File: config.mk
export PLATFORM = ihp-sg13g2
export DESIGN_NAME = scroll_v_ctrl_flat
export DESIGN_NICKNAME = d
export VERILOG_FILES = /design/src/rtl/scroll_v_ctrl_if.sv /design/src/rtl/scroll_v_ctrl.sv /design/src/flat_wrapper.sv
export SDC_FILE = /design/constraint.sdc
export NUM_CORES = 1
export LEC_CHECK = 0
export ABC_AREA = 1
export BUFFER_PORTS_ARGS = -buffer_cell sg13g2_buf_2
export CAP_MARGIN = 30
export CORE_MARGIN = 24
export CORE_UTILIZATION = 62
export CTS_CLUSTER_SIZE = 8
export DETAILED_ROUTE_END_ITERATION = 8
export PLACE_DENSITY = 0.85
export SLEW_MARGIN = 20
export SYNTH_ARGS = -nofsm -noshare
export SYNTH_HDL_FRONTEND = slang
export SYNTH_SLANG_ARGS = --single-unit
File: constraint.sdc
create_clock -name clk -period 2.8 [get_ports clk]
set_input_delay 0.28 -clock clk [delete_from_list [all_inputs] [get_ports clk]]
set_output_delay 0.28 -clock clk [all_outputs]
set_load 0.03 [all_outputs]
File: src/rtl/scroll_v_ctrl_if.sv
// Bus between the vertical-scroll controller and its neighbours: debounced controls in, scroll state out.
// score_bcd exists only when SCROLL_BCD_EN is defined.
interface scroll_v_ctrl_if #(
    parameter int Y_W     = 10,
    parameter int SCORE_W = 7,
    parameter int LVL_W   = 2
);
    logic               move_btn;
    logic               pause;
    logic [Y_W-1:0]     y_pos;
    logic [SCORE_W-1:0] score;
    logic [LVL_W-1:0]   level;
    logic               move_followers;
    logic               wrap;
    logic [1:0]         run_state;
`ifdef SCROLL_BCD_EN
    logic [7:0]         score_bcd;
`endif

    modport master (
`ifdef SCROLL_BCD_EN
        input  score_bcd,
`endif
        output move_btn, pause,
        input  y_pos, score, level, move_followers, wrap, run_state
    );

    modport slave (
`ifdef SCROLL_BCD_EN
        output score_bcd,
`endif
        input  move_btn, pause,
        output y_pos, score, level, move_followers, wrap, run_state
    );
endinterface

File: src/rtl/scroll_v_ctrl.sv
// Vertical-scroll controller: level-dependent stepping of y_pos per tick, modular wrap, saturating score and level.
// Optional feature macro SCROLL_BCD_EN adds a registered BCD copy of the score on the bus.
module scroll_v_ctrl #(
    parameter int Y_W            = 10,
    parameter int SCREEN_HEIGHT  = 480,
    parameter int TICK_CYCLES    = 100000,
    parameter int SCORE_TICKS    = 100,
    parameter int SCORE_W        = 7,
    parameter int SCORE_MAX      = 99,
    parameter int STEP_MIN       = 1,
    parameter int STEP_MAX       = 4,
    parameter int LEVEL_UP_SCORE = 10,
    parameter int LVL_W          = 2
) (
    input  logic           clk,
    input  logic           reset,
    scroll_v_ctrl_if.slave bus
);
    localparam int CTR_W = $clog2(TICK_CYCLES);
    localparam int TCK_W = (SCORE_TICKS > 1) ? $clog2(SCORE_TICKS) : 1;
    localparam int LC_W  = (LEVEL_UP_SCORE > 1) ? $clog2(LEVEL_UP_SCORE) : 1;

    localparam logic [CTR_W-1:0]   CTR_LAST      = CTR_W'(TICK_CYCLES - 1);
    localparam logic [TCK_W-1:0]   TICK_LAST     = TCK_W'(SCORE_TICKS - 1);
    localparam logic [LC_W-1:0]    LVL_CNT_LAST  = LC_W'(LEVEL_UP_SCORE - 1);
    localparam logic [SCORE_W-1:0] SCORE_CEIL    = SCORE_W'(SCORE_MAX);
    localparam logic [LVL_W-1:0]   LVL_CEIL      = LVL_W'(STEP_MAX - STEP_MIN);
    localparam logic [Y_W:0]       HEIGHT_EXT    = (Y_W + 1)'(SCREEN_HEIGHT);
    localparam logic [Y_W:0]       STEP_BASE_EXT = (Y_W + 1)'(STEP_MIN);

    typedef enum logic [1:0] {
        ST_IDLE  = 2'd0,
        ST_RUN   = 2'd1,
        ST_HOLD  = 2'd2,
        ST_PAUSE = 2'd3
    } state_t;

    state_t             state_r;
    logic [CTR_W-1:0]   ctr_r;
    logic [TCK_W-1:0]   tick_cnt_r;
    logic [LC_W-1:0]    lvl_cnt_r;
    logic [Y_W-1:0]     y_pos_r;
    logic [SCORE_W-1:0] score_r;
    logic [LVL_W-1:0]   level_r;
    logic               move_followers_r;
    logic               wrap_r;

    logic               run_s;
    logic               tick_s;
    logic               point_s;
    logic               grow_s;
    logic               lvl_wrap_s;
    logic [Y_W:0]       step_s;
    logic [Y_W:0]       sum_s;
    logic               wrap_s;
    logic [Y_W-1:0]     y_next_s;

    // Tick/score qualifiers and the next scroll offset with modular wrap
    always_comb begin
        run_s      = bus.move_btn & ~bus.pause;
        tick_s     = run_s & (ctr_r == CTR_LAST);
        point_s    = tick_s & (tick_cnt_r == TICK_LAST);
        grow_s     = point_s & (score_r < SCORE_CEIL);
        lvl_wrap_s = (lvl_cnt_r == LVL_CNT_LAST);
        step_s     = STEP_BASE_EXT + (Y_W + 1)'(level_r);
        sum_s      = {1'b0, y_pos_r} + step_s;
        wrap_s     = (sum_s >= HEIGHT_EXT);
        y_next_s   = sum_s[Y_W-1:0];
        if (wrap_s) begin
            y_next_s = Y_W'(sum_s - HEIGHT_EXT);
        end else begin
            y_next_s = sum_s[Y_W-1:0];
        end
    end

    // Mode tracking; counters key off the live RUN condition, this register reports the settled mode
    always_ff @(posedge clk or negedge reset) begin
        if (!reset) begin
            state_r <= ST_IDLE;
        end else if (bus.pause) begin
            state_r <= ST_PAUSE;
        end else begin
            case (state_r)
                ST_IDLE:  state_r <= bus.move_btn ? ST_RUN : ST_IDLE;
                ST_RUN:   state_r <= bus.move_btn ? ST_RUN : ST_HOLD;
                ST_HOLD:  state_r <= bus.move_btn ? ST_RUN : ST_HOLD;
                ST_PAUSE: state_r <= bus.move_btn ? ST_RUN : ST_HOLD;
                default:  state_r <= ST_IDLE;
            endcase
        end
    end

    // Tick period counter, scroll position and the per-tick pulses
    always_ff @(posedge clk or negedge reset) begin
        if (!reset) begin
            ctr_r            <= '0;
            tick_cnt_r       <= '0;
            y_pos_r          <= '0;
            move_followers_r <= 1'b0;
            wrap_r           <= 1'b0;
        end else begin
            move_followers_r <= tick_s;
            wrap_r           <= tick_s & wrap_s;
            if (tick_s) begin
                ctr_r   <= '0;
                y_pos_r <= y_next_s;
                if (point_s) begin
                    tick_cnt_r <= '0;
                end else begin
                    tick_cnt_r <= tick_cnt_r + 1'b1;
                end
            end else if (run_s) begin
                ctr_r <= ctr_r + 1'b1;
            end
        end
    end

    // Saturating score with level progression; everything freezes once the score ceiling is reached
    always_ff @(posedge clk or negedge reset) begin
        if (!reset) begin
            score_r   <= '0;
            lvl_cnt_r <= '0;
            level_r   <= '0;
        end else if (grow_s) begin
            score_r <= score_r + 1'b1;
            if (lvl_wrap_s) begin
                lvl_cnt_r <= '0;
                if (level_r != LVL_CEIL) begin
                    level_r <= level_r + 1'b1;
                end
            end else begin
                lvl_cnt_r <= lvl_cnt_r + 1'b1;
            end
        end
    end

`ifdef SCROLL_BCD_EN
    logic [3:0] bcd_tens_r;
    logic [3:0] bcd_ones_r;

    // Decimal shadow of the score, stepped on the same edge as the binary score
    always_ff @(posedge clk or negedge reset) begin
        if (!reset) begin
            bcd_tens_r <= 4'd0;
            bcd_ones_r <= 4'd0;
        end else if (grow_s) begin
            if (bcd_ones_r == 4'd9) begin
                bcd_ones_r <= 4'd0;
                bcd_tens_r <= bcd_tens_r + 4'd1;
            end else begin
                bcd_ones_r <= bcd_ones_r + 4'd1;
            end
        end
    end

    assign bus.score_bcd = {bcd_tens_r, bcd_ones_r};
`endif

    assign bus.y_pos          = y_pos_r;
    assign bus.score          = score_r;
    assign bus.level          = level_r;
    assign bus.move_followers = move_followers_r;
    assign bus.wrap           = wrap_r;
    assign bus.run_state      = state_r;
endmodule

File: src/flat_wrapper.sv
// flat-port wrapper written by rule: the top's interface ports become plain ports
module scroll_v_ctrl_flat 
#(
    parameter int Y_W            = 10,
    parameter int SCREEN_HEIGHT  = 480,
    parameter int TICK_CYCLES    = 100000,
    parameter int SCORE_TICKS    = 100,
    parameter int SCORE_W        = 7,
    parameter int SCORE_MAX      = 99,
    parameter int STEP_MIN       = 1,
    parameter int STEP_MAX       = 4,
    parameter int LEVEL_UP_SCORE = 10,
    parameter int LVL_W          = 2
)
  (clk, reset, bus_move_btn, bus_pause, bus_y_pos, bus_score, bus_level, bus_move_followers, bus_wrap, bus_run_state);
  scroll_v_ctrl_if #(.Y_W(Y_W), .SCORE_W(SCORE_W), .LVL_W(LVL_W)) bus_i ();
  input  logic clk;
  input  logic reset;
  input wire logic [$bits(bus_i.move_btn)-1:0] bus_move_btn;
  input wire logic [$bits(bus_i.pause)-1:0] bus_pause;
  output wire logic [$bits(bus_i.y_pos)-1:0] bus_y_pos;
  output wire logic [$bits(bus_i.score)-1:0] bus_score;
  output wire logic [$bits(bus_i.level)-1:0] bus_level;
  output wire logic [$bits(bus_i.move_followers)-1:0] bus_move_followers;
  output wire logic [$bits(bus_i.wrap)-1:0] bus_wrap;
  output wire logic [$bits(bus_i.run_state)-1:0] bus_run_state;
  assign bus_i.move_btn = bus_move_btn;
  assign bus_i.pause = bus_pause;
  assign bus_y_pos = bus_i.y_pos;
  assign bus_score = bus_i.score;
  assign bus_level = bus_i.level;
  assign bus_move_followers = bus_i.move_followers;
  assign bus_wrap = bus_i.wrap;
  assign bus_run_state = bus_i.run_state;
  scroll_v_ctrl #(.Y_W(Y_W), .SCREEN_HEIGHT(SCREEN_HEIGHT), .TICK_CYCLES(TICK_CYCLES), .SCORE_TICKS(SCORE_TICKS), .SCORE_W(SCORE_W), .SCORE_MAX(SCORE_MAX), .STEP_MIN(STEP_MIN), .STEP_MAX(STEP_MAX), .LEVEL_UP_SCORE(LEVEL_UP_SCORE), .LVL_W(LVL_W)) u_core (.clk(clk), .reset(reset), .bus(bus_i));
endmodule
==> results of run 1 <==
[routing by layer]
layer / up-vias / GRT usage (%) / wire [um]
Metal1: 988 / - / -
Metal2: 823 / 14.63 / 3689
Metal3: 55 / 8.204 / 2802
Metal4: 3 / 0.05245 / 210
Metal5: - / 0 / 11
[cells in the mapped netlist (2+ instances only)]
library cell	number	area [um^2]
a21oi_1	13	117.9
nor2b_1	8	72.58
xor2_1	6	87.09
nor4_1	8	87.09
nand2_2	2	21.77
nand3_1	10	90.72
dfrbpq_1	51	2498
xnor2_1	25	362.9
nand2_1	42	304.8
nor2_1	21	152.4
inv_1	30	163.3
nand2b_1	3	27.22
nor3_1	13	117.9
nand4_1	10	108.9
and3_1	3	38.10
o21ai_1	8	72.58
[critical path, cell delays in order, from the launching register on]
cell	delay, ns
dfrbpq_1	0.22
nand2_1	0.11
nor3_1	0.19
inv_1	0.08
nor4_2	0.35
nand3_1	0.17
nor2_2	0.13
nand2_2	0.12
nor2b_2	0.10
nand3_1	0.12
xnor2_1	0.11
[layout by cell type, fill, tap and decap left out, drive strengths merged]
master  count
nand3      10
and3        3
dfrbpq     51
and2        1
nor3       14
nand2b      3
inv        36
xnor2      25
nor4        9
a21oi      13
o21ai       8
nor2b       9
buf        45
nand4      10
nand2      44
nor2       22
xor2        6
[per-stage QoR]
stage               power, W  hold WS (ns)  util [%]
global placement    0.001153        0.2676     70.69
CTS                 0.001432        0.2059     73.06
finish              0.001424        0.2095     73.06
floorplan           0.001122        0.2601         -
detailed placement  0.001157        0.2785     70.69
global route        0.001478        0.1942     73.06
[logic make-up after synthesis]
group	count (synthesis)	synth area share [%]
and+or+nand+nor	125	24.79
DFF	51	56.71
xor gates and xnor gates	31	10.21
buffers and inverters	31	3.954
AOI/OAI and AO/OA	21	4.325
[worst min-delay path by stage]
stage	endpoint	cells past startpoint
final	u_core.bus.run_state[0]	2
after floorplan	u_core.tick_cnt_r[4]	1
after detailed placement	u_core.bus.y_pos[9]	2
after CTS	u_core.bus.run_state[0]	2
after global placement	u_core.bus.y_pos[9]	2
after global routing	u_core.bus.run_state[0]	2
[sequential cells by signal (all words and copies together) (netlist names)]
register / cells
u_core.bus.move_followers: 1
u_core.tick_cnt_r: 7
u_core.bus.score: 7
u_core.ctr_r: 17
u_core.lvl_cnt_r: 4
u_core.bus.level: 2
u_core.bus.run_state: 2
u_core.bus.y_pos: 10
u_core.bus.wrap: 1
[layout make-up]
cell class              count  area [um^2]  area share [%]
flip-flops and latches     51         2498           51.28
multi-input cells         177         1733           35.57
repair buffers             36        308.4           6.331
inverters                  31        174.2           3.575
clock buffers               9        130.6           2.682
clock inverters             5        27.22          0.5587
[power by group]
part	switching (W)	total [W]	internal (W)
Combinational	0.0000529	0.0000880	0.0000351
Clock	0.000156	0.000280	0.000124
Sequential	0.0000277	0.00106	0.00103
==> results by group, run 1 <==
Place
  – PortBufs: 26
  – Placed cells: 295
  – Final HPWL DP: 5234 um
  – Routability Congestion: 0.4982
  – Placement Setup Slack: 0.9709 ns
  – Dpl cell area: 4714 um^2

Route
  – Antenna-violating nets left: 0
  – Final WL: 6714 um
  – Via count of the routed design: 1869
  – Avg WL per Cell: 21.73 um
  – 1st-iter DRT viols: 93
  – First drt pass iteration count: 4
  – Vias per cell: 6.049
  – Drc violations: 0

Cells and area
  – Fillcell total: 298
  – Fraction of layout cells with a size suffix above 1: 13.59%
  – Post-route cell area: 4872 um^2
  – Layout area overhead: 10.58%
  – Non-filler cells, final: 309
  – Antenna cells: 0
  – # nets final: 310

Timing
  – Crit share post-route: 64.71%
  – RSZ-0062 raised after global routing: no
  – Tmin final: 1.812 ns
  – PnR worst setup slack: 0.9881 ns
  – Fin Clk Skew: 0.004991 ns
  – Max Fclk: 551.9 MHz
  – Max-fanout violation count: 0
  – Setup TNS after final layout: 0 ns
  – Worst-Margin Slew: 0.3761 ns
  – Max-slew violations: 0
  – Final hold vios: 0
  – Max-slew headroom: 85.00%
  – Setup Viol. Count Final: 0

Worst setup path
  – Crit Reg-Reg Endpoint: u_core.bus.score[3]
  – CP startpoint kind: flop
  – Crit. End Element: flop
  – Reg2reg setup slack: 0.99 ns
  – Critical Path Source: u_core.ctr_r[0]
  – CP Data Arrival Time: 1.93 ns
  – Crit Path Category: reg -> reg
  – Worst reg2reg startpoint: u_core.ctr_r[0]
  – Crit-path max FO: 8
  – Register-to-Register Path Depth: 10
  – End of the critical path: u_core.bus.score[3]
  – Required time of the critical path: 2.92 ns

Job
  – Max Cap Viol: 0

Synth
  – Sequential fraction of the synthesis area: 56.71%
  – Syn. warnings: 1
  – Post-Syn Area: 4405 um^2
  – Post-Synthesis Cells: 259
  – Syn nets: 263
  – Most used flip-flop cell after synthesis: dfrbpq_1
  – Mean Syn Cell Area: 17.01 um^2
  – Yosys reg bits: 51
  – Synth cell types: 22

Floorplanning
  – Die area: 17500 um^2
  – Taps Inserted: 0
  – Chip height: 132.3 um
  – Chip Width: 132.3 um
  – Core ar.: 6668 um^2
  – Num rows: 21
  – # IOs: 27
  – Initial Util: 66.07%

CTS
  – Post-cts resize count: 0
  – Skew-Pair Late Insertion Delay: 0.24 ns
  – Hold_buf cts: 0
  – Clock Sinks: 51
  – H-tree depth: 3
  – Clock tree buffer depth: 2
  – CTS tree: built
  – Setup Fix Bufs, Post-CTS: 0
  – Num CTS Buffers: 9
  – Clk slew on worst S/H paths: 0.05 ns
  – Clock root buffer: buf_4

Pwr
  – Pleak: 137.7 nW
  – Power Dens Cells: 292.4 nW/um^2
  – VDD IR-drop max: 2.693 mV

Hold path
  – Min-delay src: bus_move_btn
  – Min-delay worst type: in -> reg

GRT
  – First-pass GRT wire length: 11100 um
  – Initial antenna violation count: 0
  – Residual overflow from global routing: 0
  – Number of global-route vias before repair: 1820
  – GRT Overall Usage: 5.534%
  – Largest net degree at the start of global routing: 9

Run status
  – Outcome: finished clean
Power figures use the tool's default switching activity.
==> inputs of run 2 (changes only) <==
--- a/config.mk
+++ b/config.mk
@@ -5,14 +5,14 @@
 export SDC_FILE = /design/constraint.sdc
 export NUM_CORES = 1
 export LEC_CHECK = 0
-export ABC_AREA = 1
+export ABC_AREA = 0
 export BUFFER_PORTS_ARGS = -buffer_cell sg13g2_buf_2
 export CAP_MARGIN = 30
 export CORE_MARGIN = 24
-export CORE_UTILIZATION = 62
+export CORE_UTILIZATION = 58
 export CTS_CLUSTER_SIZE = 8
 export DETAILED_ROUTE_END_ITERATION = 8
-export PLACE_DENSITY = 0.85
+export PLACE_DENSITY = 0.8
 export SLEW_MARGIN = 20
 export SYNTH_ARGS = -nofsm -noshare
 export SYNTH_HDL_FRONTEND = slang
==> constraint.sdc (replaced) <==
create_clock -name clk -period 1.73 [get_ports clk]
set_input_delay 0.173 -clock clk [delete_from_list [all_inputs] [get_ports clk]]
set_output_delay 0.173 -clock clk [all_outputs]
set_load 0.03 [all_outputs]
==> results by group, run 2 <==
CTS
  – Clock tree buffer depth: 2 (unchanged)
  – Num CTS Buffers: 9 (unchanged)
  – Post-cts resize count: 0 (unchanged)
  – H-tree depth: 3 (unchanged)
  – Clk slew on worst S/H paths: 0.05 ns (about the same)
  – Clock root buffer: buf_4 (unchanged)
  – Skew-Pair Late Insertion Delay: 0.24 ns (about the same)
  – Hold_buf cts: 0 (unchanged)
  – Clock Sinks: 51 (unchanged)
  – CTS tree: built (unchanged)
  – Setup Fix Bufs, Post-CTS: 0 (unchanged)

GRT
  – Largest net degree at the start of global routing: 9 (unchanged)
  – GRT Overall Usage: 5.339% (was 5.534%)
  – Residual overflow from global routing: 0 (unchanged)
  – Initial antenna violation count: 0 (unchanged)
  – Number of global-route vias before repair: 1856 (was 1820)
  – First-pass GRT wire length: 11100 um (about the same)

Floorplanning
  – Chip Width: 135.9 um (was 132.3 um)
  – Initial Util: 61.33% (was 66.07%)
  – Core ar.: 7305 um^2 (was 6668 um^2)
  – # IOs: 27 (unchanged)
  – Taps Inserted: 0 (unchanged)
  – Num rows: 22 (was 21)
  – Die area: 18460 um^2 (was 17500 um^2)
  – Chip height: 135.9 um (was 132.3 um)

Place
  – Routability Congestion: 0.4636 (was 0.4982)
  – Placement Setup Slack: 0.1872 ns (was 0.9709 ns)
  – Placed cells: 278 (was 295)
  – PortBufs: 26 (unchanged)
  – Final HPWL DP: 5138 um (was 5234 um)

Timing
  – RSZ-0062 raised after global routing: no (unchanged)
  – Setup TNS after final layout: 0 ns (unchanged)
  – Max Fclk: 664.0 MHz (was 551.9 MHz)
  – Final hold slack: 0.1161 ns (was 0.2095 ns)
  – PnR worst setup slack: 0.2240 ns (was 0.9881 ns)
  – Max-fanout violation count: 0 (unchanged)
  – Setup Viol. Count Final: 0 (unchanged)
  – Final hold vios: 0 (unchanged)
  – Tmin final: 1.506 ns (was 1.812 ns)
  – Crit share post-route: 87.05% (was 64.71%)
  – Fin Clk Skew: 0.005716 ns (was 0.004991 ns)
  – Max-slew headroom: 87.67% (was 85.00%)
  – Worst-Margin Slew: 0.3091 ns (was 0.3761 ns)
  – Max-slew violations: 0 (unchanged)

Route
  – 1st-iter DRT viols: 65 (was 93)
  – Metal3 wire length: 2914 um (was 2802 um)
  – Drc violations: 0 (unchanged)
  – First drt pass iteration count: 4 (unchanged)
  – Final WL: 6620 um (was 6714 um)
  – Antenna-violating nets left: 0 (unchanged)
  – Vias per cell: 6.110 (was 6.049)
  – Via count of the routed design: 1784 (was 1869)
  – Metal4 WL: 81 um (was 210 um)
  – Metal2 Routed Length: 3624 um (was 3689 um)
  – Avg WL per Cell: 22.67 um (was 21.73 um)

Hold path
  – Hold Path Sink: u_core.bus.run_state[1] (was u_core.bus.run_state[0])
  – Min-delay src: bus_move_btn (unchanged)
  – Min-delay worst type: in -> reg (unchanged)
  – Worst Hold Depth: 2 (unchanged)

Synth
  – Top cells by count, synth: 51 x dfrbpq_1, 28 x xnor2_1, 21 x nand2_1 (was 51 x dfrbpq_1, 42 x nand2_1, 30 x inv_1)
  – Main combinational cell family by area after synthesis: simple AND/OR/NAND/NOR gates (unchanged)
  – Syn. warnings: 1 (unchanged)
  – Yosys reg bits: 51 (unchanged)
  – Post-synthesis mux area share: 1.620% (was 0%)
  – Top cell type's share of synthesized area: 55.77% (was 56.71%)
  – Synthesized-area fraction occupied by and/or/nand/nor cells: 23.41% (was 24.79%)
  – XOR/XNOR Fraction of Synth Area: 10.69% (was 10.21%)
  – Post-Synthesis Cells: 239 (was 259)
  – Synth cell types: 28 (was 22)
  – Sequential fraction of the synthesis area: 55.77% (was 56.71%)
  – Syn nets: 243 (was 263)
  – Most numerous cell in the Yosys netlist: dfrbpq_1 (unchanged)
  – Synth area leader: dfrbpq_1 (unchanged)
  – Area contributors post-synth: dfrbpq_1 56%, xnor2_1 9.1%, nand2_1 3.4% (was dfrbpq_1 57%, xnor2_1 8.2%, nand2_1 6.9%)
  – Compound-cell area share of the yosys netlist: 6.518% (was 4.325%)
  – Mean Syn Cell Area: 18.74 um^2 (was 17.01 um^2)
  – Post-Syn Area: 4480 um^2 (was 4405 um^2)
  – Most used flip-flop cell after synthesis: dfrbpq_1 (unchanged)

Worst setup path
  – Crit Path Category: reg -> reg (unchanged)
  – Slowest-stage cell, CP: nor4_1 (was nor4_2)
  – CP Data Arrival Time: 1.63 ns (was 1.93 ns)
  – Top delay family on crit path: simple AND/OR/NAND/NOR gates (unchanged)
  – Worst path depth: 6 (was 10)
  – Crit Reg-Reg Endpoint: u_core.ctr_r[15] (was u_core.bus.score[3])
  – Buffers and inverters on the worst path: 1 (unchanged)
  – Max incr delay on CP: 0.31 ns (was 0.35 ns)
  – Crit. End Element: flop (unchanged)
  – Register-to-Register Path Depth: 6 (was 10)
  – Required time of the critical path: 1.85 ns (was 2.92 ns)
  – CP startpoint kind: flop (unchanged)
  – Worst reg2reg startpoint: u_core.ctr_r[0] (unchanged)
  – Reg2reg setup slack: 0.22 ns (was 0.99 ns)
  – Worst-path cell chain: nand3b_1 > or3_1 > buf_1 > nor4_1 > nand3_1 > mux2_1 (was nand2_1 > nor3_1 > inv_1 > nor4_2 > nand3_1 > nor2_2 > nand2_2 > nor2b_2 > nand3_1 > xnor2_1)
  – Crit-path max FO: 8 (unchanged)

Cells and area
  – Antenna cells: 0 (unchanged)
  – Commonest non-fill, non-tap cell in the layout: dfrbpq_1 (unchanged)
  – Non-filler cells, final: 292 (was 309)
  – # nets final: 293 (was 310)
  – Layout area overhead: 10.81% (was 10.58%)
  – Fraction of layout cells with a size suffix above 1: 13.70% (was 13.59%)
  – Max FFs per register: 17 (unchanged)
  – Most frequent cells in the layout: 51 x dfrbpq_1, 28 x xnor2_1, 26 x buf_2 (was 51 x dfrbpq_1, 42 x nand2_1, 35 x inv_1)
  – Top reg by flops: u_core.ctr_r (unchanged)
  – Fillcell total: 345 (was 298)

Pwr
  – Pleak: 170.7 nW (was 137.7 nW)
  – Power Dens Cells: 447.0 nW/um^2 (was 292.4 nW/um^2)
  – VDD IR-drop max: 2.621 mV (was 2.693 mV)

Job
  – Max Cap Viol: 0 (unchanged)

Run status
  – Outcome: finished clean (unchanged)
run 2: cell types whose count changed after synthesis, moves of 4 or more:
| cell | delta |
|---|---|
| nand2_1 | -21 |
| and2_1 | +5 |
| inv_1 | -21 |
| a21o_1 | +4 |
| or2_1 | +5 |
| nand4_1 | -5 |
| nand3_1 | +5 |
| nand3b_1 | +5 |
| nor2_1 | -8 |
| o21ai_1 | +5 |
| and4_1 | +6 |
| mux2_1 | +4 |
run 2: kinds of logic (layout without fill, tap and decap cells):
family | after synthesis | in the layout
AOI/OAI and AO/OA | 30 | 30
buffers and inverters | 14 | 67
DFF | 51 | 51
muxes | 4 | 4
and+or+nand+nor | 107 | 107
xor gates and xnor gates | 33 | 33
run 2: worst register-to-register path: stages, from the launching register on:
cell and delay (ns):
dfrbpq_1 0.20, nand3b_1 0.19, or3_1 0.23, buf_1 0.16
nor4_1 0.31, nand3_1 0.15, mux2_1 0.15
run 2: power by group:
| part | internal, W | total (W) | switching, W |
|---|---|---|---|
| Sequential | 0.00165 | 0.00169 | 0.0000333 |
| Clock | 0.000200 | 0.000453 | 0.000253 |
| Combinational | 0.0000349 | 0.0000774 | 0.0000424 |
run 2: layer usage:
metal   GRT usage, %  up-vias  part of all wire, %
Metal2         13.59      783                   55
Metal3         8.376       20                   44
Metal1             -      981                    -
Metal4             0        0                  1.2
Metal5             0        -                    0
run 2: final cells by class:
| type | instances | area, um^2 | share of cell area (%) |
|---|---|---|---|
| clock buffer | 9 | 130.6 | 2.632 |
| clock inverter | 5 | 27.22 | 0.5482 |
| inverter | 10 | 56.25 | 1.133 |
| multi-input combinational | 174 | 1892 | 38.12 |
| sequential | 51 | 2498 | 50.33 |
| timing repair buffer | 43 | 359.3 | 7.237 |
run 2: how the worst max path moves through the flow:
stage                          endpoint             start  slack, ns
global placement       u_core.ctr_r[15]         bus_pause       0.22
detailed placement     u_core.ctr_r[15]         bus_pause       0.19
global route           u_core.ctr_r[15]   u_core.ctr_r[0]       0.09
finish                 u_core.ctr_r[15]   u_core.ctr_r[0]       0.22
floorplan           u_core.bus.level[0]  u_core.ctr_r[13]       0.31
CTS                    u_core.ctr_r[15]   u_core.ctr_r[0]       0.24
run 2: stage by stage:
stage          utilization (%)  area (um^2)  power, W
4_1_cts                  67.96         4964  0.002231
6_report                 67.96         4964  0.002219
2_1_floorplan                -         4480  0.001749
5_1_grt                  67.96         4964  0.002289
3_3_place_gp             65.80         4806  0.001783
3_5_place_dp             65.80         4806  0.001789
==> inputs of run 3 (changes only) <==
--- a/config.mk
+++ b/config.mk
@@ -13,6 +13,7 @@
 export CTS_CLUSTER_SIZE = 8
 export DETAILED_ROUTE_END_ITERATION = 8
 export PLACE_DENSITY = 0.8
+export REMOVE_ABC_BUFFERS = 1
 export SLEW_MARGIN = 20
 export SYNTH_ARGS = -nofsm -noshare
 export SYNTH_HDL_FRONTEND = slang
==> results by group, run 3 (same netlist as run 2, synthesis figures left out) <==
Pwr
  – VDD IR-drop max: 4.549 mV (was 2.621 mV)
  – Net Switching: 0.0003280 W (was 0.0003287 W)
  – Pleak: 172.2 nW (was 170.7 nW)
  – Sequential power share: 76.0% (was 76.1%)
  – Power Dens Cells: 446.9 nW/um^2 (was 447.0 nW/um^2)
  – Clock share of power: 20.5% (was 20.4%)
  – Comb pwr share: 3.5% (about the same)
  – Switch share: 14.78% (was 14.81%)
  – Cell Int Power: 0.001891 W (was 0.001890 W)

Timing
  – Max-fanout violation count: 0 (unchanged)
  – Setup Viol. Count Final: 0 (unchanged)
  – Fin Clk Skew: 0.004207 ns (was 0.005716 ns)
  – Crit share post-route: 85.20% (was 87.05%)
  – Max Fclk: 678.5 MHz (was 664.0 MHz)
  – PnR worst setup slack: 0.2561 ns (was 0.2240 ns)
  – Max-slew headroom: 87.43% (was 87.67%)
  – Worst-Margin Slew: 0.3152 ns (was 0.3091 ns)
  – Max-slew violations: 0 (unchanged)
  – Setup TNS after final layout: 0 ns (unchanged)
  – Final hold vios: 0 (unchanged)
  – RSZ-0062 raised after global routing: no (unchanged)
  – Tmin final: 1.474 ns (was 1.506 ns)
  – Final hold slack: 0.1003 ns (was 0.1161 ns)

CTS
  – Clock root buffer: buf_4 (unchanged)
  – CTS tree: built (unchanged)
  – Clock Sinks: 51 (unchanged)
  – Clock tree buffer depth: 2 (unchanged)
  – Clk slew on worst S/H paths: 0.05 ns (about the same)
  – Num CTS Buffers: 9 (unchanged)
  – Setup Fix Bufs, Post-CTS: 0 (unchanged)
  – H-tree depth: 3 (unchanged)
  – Skew-Pair Late Insertion Delay: 0.24 ns (about the same)
  – Hold_buf cts: 0 (unchanged)
  – Post-cts resize count: 0 (unchanged)

GRT
  – Number of global-route vias before repair: 1815 (was 1856)
  – Largest net degree at the start of global routing: 9 (unchanged)
  – Initial antenna violation count: 0 (unchanged)
  – GRT Overall Usage: 5.544% (was 5.339%)
  – First-pass GRT wire length: 11340 um (was 11100 um)
  – Residual overflow from global routing: 0 (unchanged)

Floorplanning
  – # IOs: 27 (unchanged)
  – Chip height: 135.9 um (unchanged)
  – Taps Inserted: 0 (unchanged)
  – Core ar.: 7305 um^2 (unchanged)
  – Initial Util: 61.33% (unchanged)
  – Num rows: 22 (unchanged)
  – Chip Width: 135.9 um (unchanged)
  – Die area: 18460 um^2 (unchanged)

Cells and area
  – Most frequent cells in the layout: 51 x dfrbpq_1, 28 x xnor2_1, 26 x buf_2 (unchanged)
  – # nets final: 293 (unchanged)
  – Layout area overhead: 10.81% (unchanged)
  – Final core occ: 67.96% (unchanged)
  – Max FFs per register: 17 (unchanged)
  – Fillcell total: 344 (was 345)
  – Commonest non-fill, non-tap cell in the layout: dfrbpq_1 (unchanged)
  – Fraction of layout cells with a size suffix above 1: 13.70% (unchanged)
  – Antenna cells: 0 (unchanged)
  – Top reg by flops: u_core.ctr_r (unchanged)

Worst setup path
  – CP Data Arrival Time: 1.60 ns (was 1.63 ns)
  – Required time of the critical path: 1.86 ns (was 1.85 ns)
  – Crit. End Element: flop (unchanged)
  – CP startpoint kind: flop (unchanged)
  – Crit-path max FO: 7 (was 8)
  – Max incr delay on CP: 0.29 ns (was 0.31 ns)
  – Slowest-stage cell, CP: nor3_1 (was nor4_1)
  – Worst-path cell chain: nand2_1 > nor3_1 > nand3_1 > inv_2 > buf_1 > nand3b_1 > a21o_1 (was nand3b_1 > or3_1 > buf_1 > nor4_1 > nand3_1 > mux2_1)
  – Crit Path Category: reg -> reg (unchanged)

Route
  – Vias per cell: 6.154 (was 6.110)
  – Antenna-violating nets left: 0 (unchanged)
  – Via count of the routed design: 1797 (was 1784)
  – 1st-iter DRT viols: 67 (was 65)
  – Drc violations: 0 (unchanged)
  – Avg WL per Cell: 22.80 um (was 22.67 um)
  – First drt pass iteration count: 4 (unchanged)
  – Final WL: 6658 um (was 6620 um)

Place
  – Placement Setup Slack: 0.2734 ns (was 0.1872 ns)
  – PortBufs: 26 (unchanged)
  – Routability Congestion: 0.4599 (was 0.4636)
  – Final HPWL DP: 5247 um (was 5138 um)

Job
  – Max Cap Viol: 0 (unchanged)

Hold path
  – Min-delay worst type: in -> reg (unchanged)

Run status
  – Outcome: finished clean (unchanged)
## run 3: cell counts in the layout (fill, tap and decap cells not counted)
Identical to the previous run, type by type.
## run 3: path summary, 6_finish.rpt
check	to	startpoint	slack, ns	cells after the start
worst min register to register	u_core.ctr_r[0]	u_core.ctr_r[0]	0.28	1
worst min-delay path	u_core.bus.run_state[1]	bus_move_btn	0.10	2
min in group asynchronous	u_core.bus.y_pos[8]	reset	0.15	1
max in group asynchronous	u_core.tick_cnt_r[1]	reset	1.09	3
worst max-delay path	u_core.bus.y_pos[5]	u_core.ctr_r[10]	0.26	7
worst max register to register	u_core.bus.y_pos[5]	u_core.ctr_r[10]	0.26	7
## run 3: worst max-delay path, delay by kind of cell, from the launching register on
kind,cells,cell delay [ns]
AO/OA/AOI/OAI,1,0.13
flip-flops,1,0.20
AND/OR/NAND/NOR,4,0.75
buffers and inverters,2,0.29
## run 3: layer usage
layer	track usage [%]	vias up	wire, um
Metal5	0	-	0
Metal4	0	0	106
Metal3	8.356	23	2878
Metal2	14.55	794	3673
Metal1	-	980	-
## run 3: area by class of cell
cell class	instances	area [um^2]	share of cell area (%)
clock buffer	9	130.6	2.632
clock inverter	5	27.22	0.5482
inverter	10	56.25	1.133
multi-input combinational	174	1892	38.12
sequential	51	2498	50.33
timing repair buffer	43	359.3	7.237
## run 3: per-stage QoR
step,std cells,total power [W],instance area (um^2)
2_1_floorplan,235,0.001749,4447
3_3_place_gp,278,0.001784,4806
3_5_place_dp,278,0.001789,4806
4_1_cts,292,0.002231,4964
5_1_grt,292,0.002286,4964
6_report,292,0.002219,4964
## run 3: power groups by stage
stage               clock [W]  sequential, W  combinational [W]
global placement            0        0.00171          0.0000752
global route         0.000505        0.00169          0.0000890
CTS                  0.000464        0.00169          0.0000796
floorplan                   0        0.00170          0.0000447
detailed placement          0        0.00171          0.0000801
finish               0.000455        0.00169          0.0000779
